$ cat config.mk
export PLATFORM = asap7
export DESIGN_NAME = mips_run_monitor
export DESIGN_NICKNAME = d
export VERILOG_FILES = /design/src/rtl/mips_run_monitor.sv
export SDC_FILE = /design/constraint.sdc
export NUM_CORES = 1
export LEC_CHECK = 0
export BUFFER_PORTS_ARGS = -buffer_cell BUFx4_ASAP7_75t_R
export CORE_UTILIZATION = 35
export CORNER = BC
export CTS_BUF_LIST = BUFx4_ASAP7_75t_R
export DETAILED_ROUTE_END_ITERATION = 8
export GPL_ROUTABILITY_DRIVEN = 0
export GPL_TIMING_DRIVEN = 0
export PLACE_DENSITY_LB_ADDON = 0.2
export SYNTH_ARGS = -nofsm -noshare
export SYNTH_HDL_FRONTEND = slang
export SYNTH_SLANG_ARGS = --single-unit
$ cat constraint.sdc
# times in ps, capacitances in fF
create_clock -name clk -period 380 [get_ports clk]
set_input_delay 57 -clock clk [delete_from_list [all_inputs] [get_ports clk]]
set_output_delay 57 -clock clk [all_outputs]
set_load 2 [all_outputs]
$ cat src/rtl/mips_run_monitor.sv
// Run controller and result checker for the MIPS pipeline top: sequences the DUT
// reset, bounds the run length, decides pass/fail/timeout and logs recent stores.
module mips_run_monitor #(
  parameter int unsigned        ADDR_W     = 32,
  parameter int unsigned        DATA_W     = 32,
  parameter int unsigned        RST_CYCLES = 2,
  parameter int unsigned        MAX_CYCLES = 20,
  parameter int unsigned        CNT_W      = 16,
  parameter int unsigned        LOG_DEPTH  = 8,
  parameter logic [ADDR_W-1:0]  PASS_ADDR  = 84,
  parameter logic [DATA_W-1:0]  PASS_DATA  = 7,
  localparam int unsigned       PW         = $clog2(LOG_DEPTH)
) (
  input  logic              clk,
  input  logic              reset,
  output logic              dut_reset,
  input  logic              memwrite,
  input  logic [ADDR_W-1:0] dataaddr,
  input  logic [DATA_W-1:0] writedata,
  input  logic [ADDR_W-1:0] pc,
  output logic              done,
  output logic              pass,
  output logic              fail,
  output logic              timeout,
  output logic [CNT_W-1:0]  cycle_count,
  output logic [CNT_W-1:0]  store_count,
  output logic [PW:0]       log_count,
  input  logic [PW-1:0]     log_rd_idx,
  output logic [ADDR_W-1:0] log_rd_addr,
  output logic [DATA_W-1:0] log_rd_data
);

  typedef enum logic [2:0] {
    S_HOLD,
    S_RUN,
    S_PASS,
    S_FAIL,
    S_TIMEOUT
  } state_e;

  state_e                    state_q, state_d;
  logic [CNT_W-1:0]          hold_q;
  logic                      dut_reset_q;
  logic                      done_q, pass_q, fail_q, timeout_q;
  logic [CNT_W-1:0]          cycle_q, store_q;
  logic [PW:0]               logcnt_q;
  logic [PW-1:0]             wr_ptr_q;
  logic [ADDR_W+DATA_W-1:0]  log_q [LOG_DEPTH];

  logic                      sig_store;
  logic                      pc_misaligned;
  logic                      log_we;
  logic                      pc_unused_bits;
  logic [PW-1:0]             rd_ptr;

  assign sig_store      = memwrite && (dataaddr == PASS_ADDR);
  assign pc_misaligned  = |pc[1:0];
  assign pc_unused_bits = ^pc[ADDR_W-1:2];
  assign log_we         = !reset && (state_q == S_RUN) && memwrite;

  // Store verdict outranks a misaligned PC, which outranks the cycle bound.
  always_comb begin
    state_d = state_q;
    case (state_q)
      S_HOLD: if (hold_q == CNT_W'(RST_CYCLES - 1)) state_d = S_RUN;
      S_RUN: begin
        if (sig_store)
          state_d = (writedata == PASS_DATA) ? S_PASS : S_FAIL;
        else if (pc_misaligned)
          state_d = S_FAIL;
        else if (cycle_q == CNT_W'(MAX_CYCLES - 1))
          state_d = S_TIMEOUT;
      end
      default: state_d = state_q;
    endcase
  end

  always_ff @(posedge clk) begin
    if (reset) begin
      state_q     <= S_HOLD;
      hold_q      <= '0;
      dut_reset_q <= 1'b1;
      done_q      <= 1'b0;
      pass_q      <= 1'b0;
      fail_q      <= 1'b0;
      timeout_q   <= 1'b0;
      cycle_q     <= '0;
      store_q     <= '0;
      logcnt_q    <= '0;
      wr_ptr_q    <= '0;
    end else begin
      state_q     <= state_d;
      dut_reset_q <= (state_d == S_HOLD);
      done_q      <= (state_d == S_PASS) || (state_d == S_FAIL) || (state_d == S_TIMEOUT);
      pass_q      <= (state_d == S_PASS);
      fail_q      <= (state_d == S_FAIL);
      timeout_q   <= (state_d == S_TIMEOUT);
      if (state_q == S_HOLD) hold_q <= hold_q + 1'b1;
      if (state_q == S_RUN) begin
        cycle_q <= cycle_q + 1'b1;
        if (memwrite) begin
          wr_ptr_q <= wr_ptr_q + 1'b1;
          if (store_q != '1) store_q <= store_q + 1'b1;
          if (logcnt_q != (PW+1)'(LOG_DEPTH)) logcnt_q <= logcnt_q + 1'b1;
        end
      end
    end
  end

  always_ff @(posedge clk) begin
    if (log_we) log_q[wr_ptr_q] <= {dataaddr, writedata};
  end

  // Index 0 is the entry just behind the write pointer; wrap is implicit in PW bits.
  assign rd_ptr = wr_ptr_q - PW'(1) - log_rd_idx;

  always_comb begin
    log_rd_addr = '0;
    log_rd_data = '0;
    if ({1'b0, log_rd_idx} < logcnt_q) begin
      {log_rd_addr, log_rd_data} = log_q[rd_ptr];
    end
  end

  assign dut_reset   = dut_reset_q;
  assign done        = done_q;
  assign pass        = pass_q;
  assign fail        = fail_q;
  assign timeout     = timeout_q;
  assign cycle_count = cycle_q;
  assign store_count = store_q;
  assign log_count   = logcnt_q;

endmodule

==> reports/qor.csv <==
stage,metric,value,unit
outcome,violations in the final reports,setup timing,
floorplanning,die outline height,35.5,microns
grt,global-route usage over all layers,9.81,%
worst_setup_path,destination of the worst register-to-register timing path,log_q[1][36]$_DFFE_PP_,
sta,crit path time final,402,ps
hold_path,Hold Crit Start,writedata[9],
floorplanning,effective utilization at floorplan,35.4,%
worst_setup_path,WS Path Type,flop to primary output,
hold_path,worst hold path endpoint,log_q[0][9]$_DFFE_PP_,
hold_path,hold path depth,3,
synth,"Distinct cells, synth",33,
sta,Highest Clock Rate,2490,MHz
sta,setup tns final,-828,ps
power,internal portion of total power,4640,uW
floorplanning,count of standard-cell rows,123,
final_layout,layout overhead on the synthesized area,12.6,%
clocking,Sink Count,575,
worst_setup_path,crit path buf inv count,5,
synth,synthesized cell area,394,sq um
worst_setup_path,Crit path arrival time,345,ps
flow_run,number of max-cap violations,0,
place,HPWL after detailed placement,7.46,mm
final_layout,fraction of layout cells with a size suffix above 1,37.2,%
synth,cell type contributing the most total cell area after synthesis,DFFHQNx1,
floorplanning,Core Region,0.00111,sq mm
power,power per standard cell area,14900,mW/mm^2
synth,count of synthesis-stage warnings from yosys,1,
worst_setup_path,Worst EP required,323,ps
grt,overflow left after global routing,0,
clocking,Bufs on Longest Clock Path,3,
clocking,clock latency reported for the late side of the worst-skew pair,83,ps
synth,commonest cells in the netlist,"DFFHQNx1, AO21x1, NOR2x1, NAND2x1, BUFx2",
place,quantity of I/O buffers inserted on ports,113,
power,switching power,1990,uW
clocking,htree depth,3,
final_layout,footprint of the flip-flops and latches,168,sq um
outcome,outcome,"finished, violations left",
synth,most area-consuming cells after synthesis,"DFFHQNx1, AO21x1, NOR2x1, NAND2x1, AOI211x1",
routing,routed wire length,10.5,mm
final_layout,count of fill cells added during filler insertion,5383,
hold_path,kind of path behind the tightest hold check,input port to flop,
place,dpl ws,-36.7,ps
floorplanning,chip width,35.5,microns
sta,post-route setup slack,-21.5,ps
worst_setup_path,"critical path, cell by cell",BUFx6f -> NOR2x2 -> FAx1 -> BUFx3 -> BUFx12f -> BUFx12f -> OA211x2 -> OR3x1 -> OA211x2 -> BUFx6f,
worst_setup_path,cell class contributing the biggest share of worst-path delay,buffers and inverters,
routing,routed wirelength normalized by instance count,2.88,microns
worst_setup_path,maximum fanout count along the critical path,8,
routing,Detailed Routing Iterations Pass 1,4,
final_layout,Inserted Diodes,0,
synth,proportion of netlist area held by the largest area contributor,42.6,%
synth,flip-flop and latch count after synthesis,575,
sta,total of endpoints with negative setup slack in the final report,64,
floorplanning,die area,0.00126,sq mm
worst_setup_path,Crit. End Element,primary output,
sta,pin slew with the least headroom to its limit,138,ps
worst_setup_path,"Max stage delay cell, worst path",DFFHQNx1,
sta,relative slew slack,57.0,%
synth,most instantiated flip-flop cell in the synthesis netlist,DFFHQNx1,
routing,drt first-iter violations,487,
routing,number of design rule violations left after detail routing,0,
synth,mean post-synth cell area,0.132,sq um
sta,Final period util,106,%
power,Clk pwr share,26.7,%
grt,wire length of the first global-routing pass,15.4,mm
sta,setup skew after layout,6.52,ps
power,Max VDD drop,0.00382,V
power,proportion of total power due to net switching,30.0,%
power,relative contribution of combinational cells to total power,27.9,%
synth,post-synthesis async set-or-reset flop share,0,%
sta,final-report max-slew violation count,0,
routing,routed vias,28000,
worst_setup_path,element type at the critical path start,flop,
final_layout,NumNets Final,3384,
clocking,"Reg clk slew, reported paths",14,ps
clocking,total CTS buffers,104,
grt,maximum number of pins on one net before global-route repair,14,
synth,synthesized netlist net count,3076,
synth,Gate Count Post-Synth,2973,
power,Lkg Pwr,0.289,uW
clocking,CTS tree,built,
sta,final hold violations,0,
routing,DRT antenna net count,0,
worst_setup_path,Reg2Reg Launch Point,state_q[1]$_SDFF_PP0_,
sta,unrepaired setup endpoints after global routing,true,
grt,via count of the first global-routing pass,26000,
synth,"Seq/Total Area, Yosys",42.6,%
worst_setup_path,worst reg-to-reg path cell count,8,
clocking,clock root cell,BUFx4,
synth,cell with the most instances after synthesis,DFFHQNx1,
final_layout,footprint of the multi-input gates,198,sq um
worst_setup_path,CP max stage delay,39,ps
floorplanning,ports placed on the boundary,207,
routing,drt via density,7.68,
power,share of power burned in registers,45.4,%
worst_setup_path,worst setup slack for register-to-register paths,92,ps
[state kept, by name (all words and copies together), names as in the netlist]
name         flops
store_count     16
hold_q          16
timeout          1
done             1
dut_reset        1
pass             1
log_q          512
log_count        4
state_q          3
cycle_count     16
fail             1
wr_ptr_q         3
[layout make-up]
| cell class | count | area share [%] |
|---|---|---|
| clock buffers | 144 | 3.31 |
| well taps | 308 | 2.02 |
| clock inverters | 22 | 0.296 |
| flip-flops and latches | 575 | 37.8 |
| inverters | 119 | 1.18 |
| repair buffers | 201 | 4.79 |
| multi-input cells | 1991 | 44.7 |
| plain buffers | 289 | 5.95 |
[cell families (layout without fill, tap and decap cells)]
group	after synthesis	in the layout	synth area share (%)
compound gates	925	925	25.7
simple gates	1039	1039	23.5
flops	575	575	42.6
buf+inv	408	775	7.20
xor+xnor	23	24	0.940
fa+ha+maj	3	3	0.118
[worst register-to-register path, stage by stage, from the launching register on]
cell      delay (ps)
DFFHQNx1          59
NAND2x2           20
OR3x1             40
OR3x1             31
OR3x1             25
BUFx3             25
BUFx3             45
NAND2x1           17
OA21x2            17
[worst max-delay path by stage]
stage | from | slack, ps | end | cells after the start
2_1_floorplan | wr_ptr_q[1]$_SDFFE_PP0P_ | 61 | log_rd_addr[10] | 8
3_3_place_gp | log_rd_idx[0] | -37 | log_rd_addr[24] | 10
3_5_place_dp | log_rd_idx[0] | -37 | log_rd_addr[22] | 10
4_1_cts | wr_ptr_q[0]$_SDFFE_PP0P_ | -25 | log_rd_data[22] | 10
5_1_grt | wr_ptr_q[0]$_SDFFE_PP0P_ | -37 | log_rd_addr[24] | 10
6_report | wr_ptr_q[0]$_SDFFE_PP0P_ | -22 | log_rd_addr[22] | 10
[through the flow]
step                cell area, sq um  cells  utilization (%)  hold WS [ps]  total power [uW]
floorplan                        394   2973                -          41.0              4550
global placement                 414   3394             37.3          42.3              4810
detailed placement               414   3394             37.3          42.6              4820
CTS                              442   3645             39.8          1.59              6650
global route                     444   3649             39.9         0.893              6840
finish                           444   3649             39.9          9.17              6630
[layout by cell type, fill, tap and decap left out, types with 79 or more instances in the layout]
master,Yosys,final
OR3x1,97,97
BUFx4,3,215
BUFx2,215,237
NOR2x1,328,327
OA211x2,130,130
INVx1,119,118
DFFHQNx1,575,575
AOI211x1,128,128
BUFx6f,8,79
OA21x2,199,199
AND2x2,147,147
AO21x1,389,389
OR2x2,82,82
NAND2x1,282,282
[metal layers]
metal | vias up | routed length (microns) | track usage, % | share of wire, %
M1 | 10600 | - | - | -
M2 | 15700 | 4490 | 24.0 | 43
M3 | 1411 | 4920 | 19.3 | 47
M4 | 249 | 760 | 2.06 | 7.2
M5 | 2 | 334 | 2.45 | 3.2
M6 | 0 | 0 | 0 | 0
M7 | - | 0 | 0 | 0
[power groups by stage]
stage               sequential, uW  combinational (uW)  clock, uW
CTS                           3010                1840       1790
global route                  3030                1940       1880
finish                        3010                1850       1770
global placement              3090                1730          0
floorplan                     3070                1480          0
detailed placement            3090                1730          0
[repair_timing]
action                                 in CTS  in global routing
endpoints found under the hold margin     492                  0
setup endpoints to repair                  64                 64
gates cloned                               10                  2
hold buffers                               64                  0
pin swaps                                  63                 63
setup buffers                              11                  3
resized for setup                         168                 50
(Power assumes the default switching activity.)
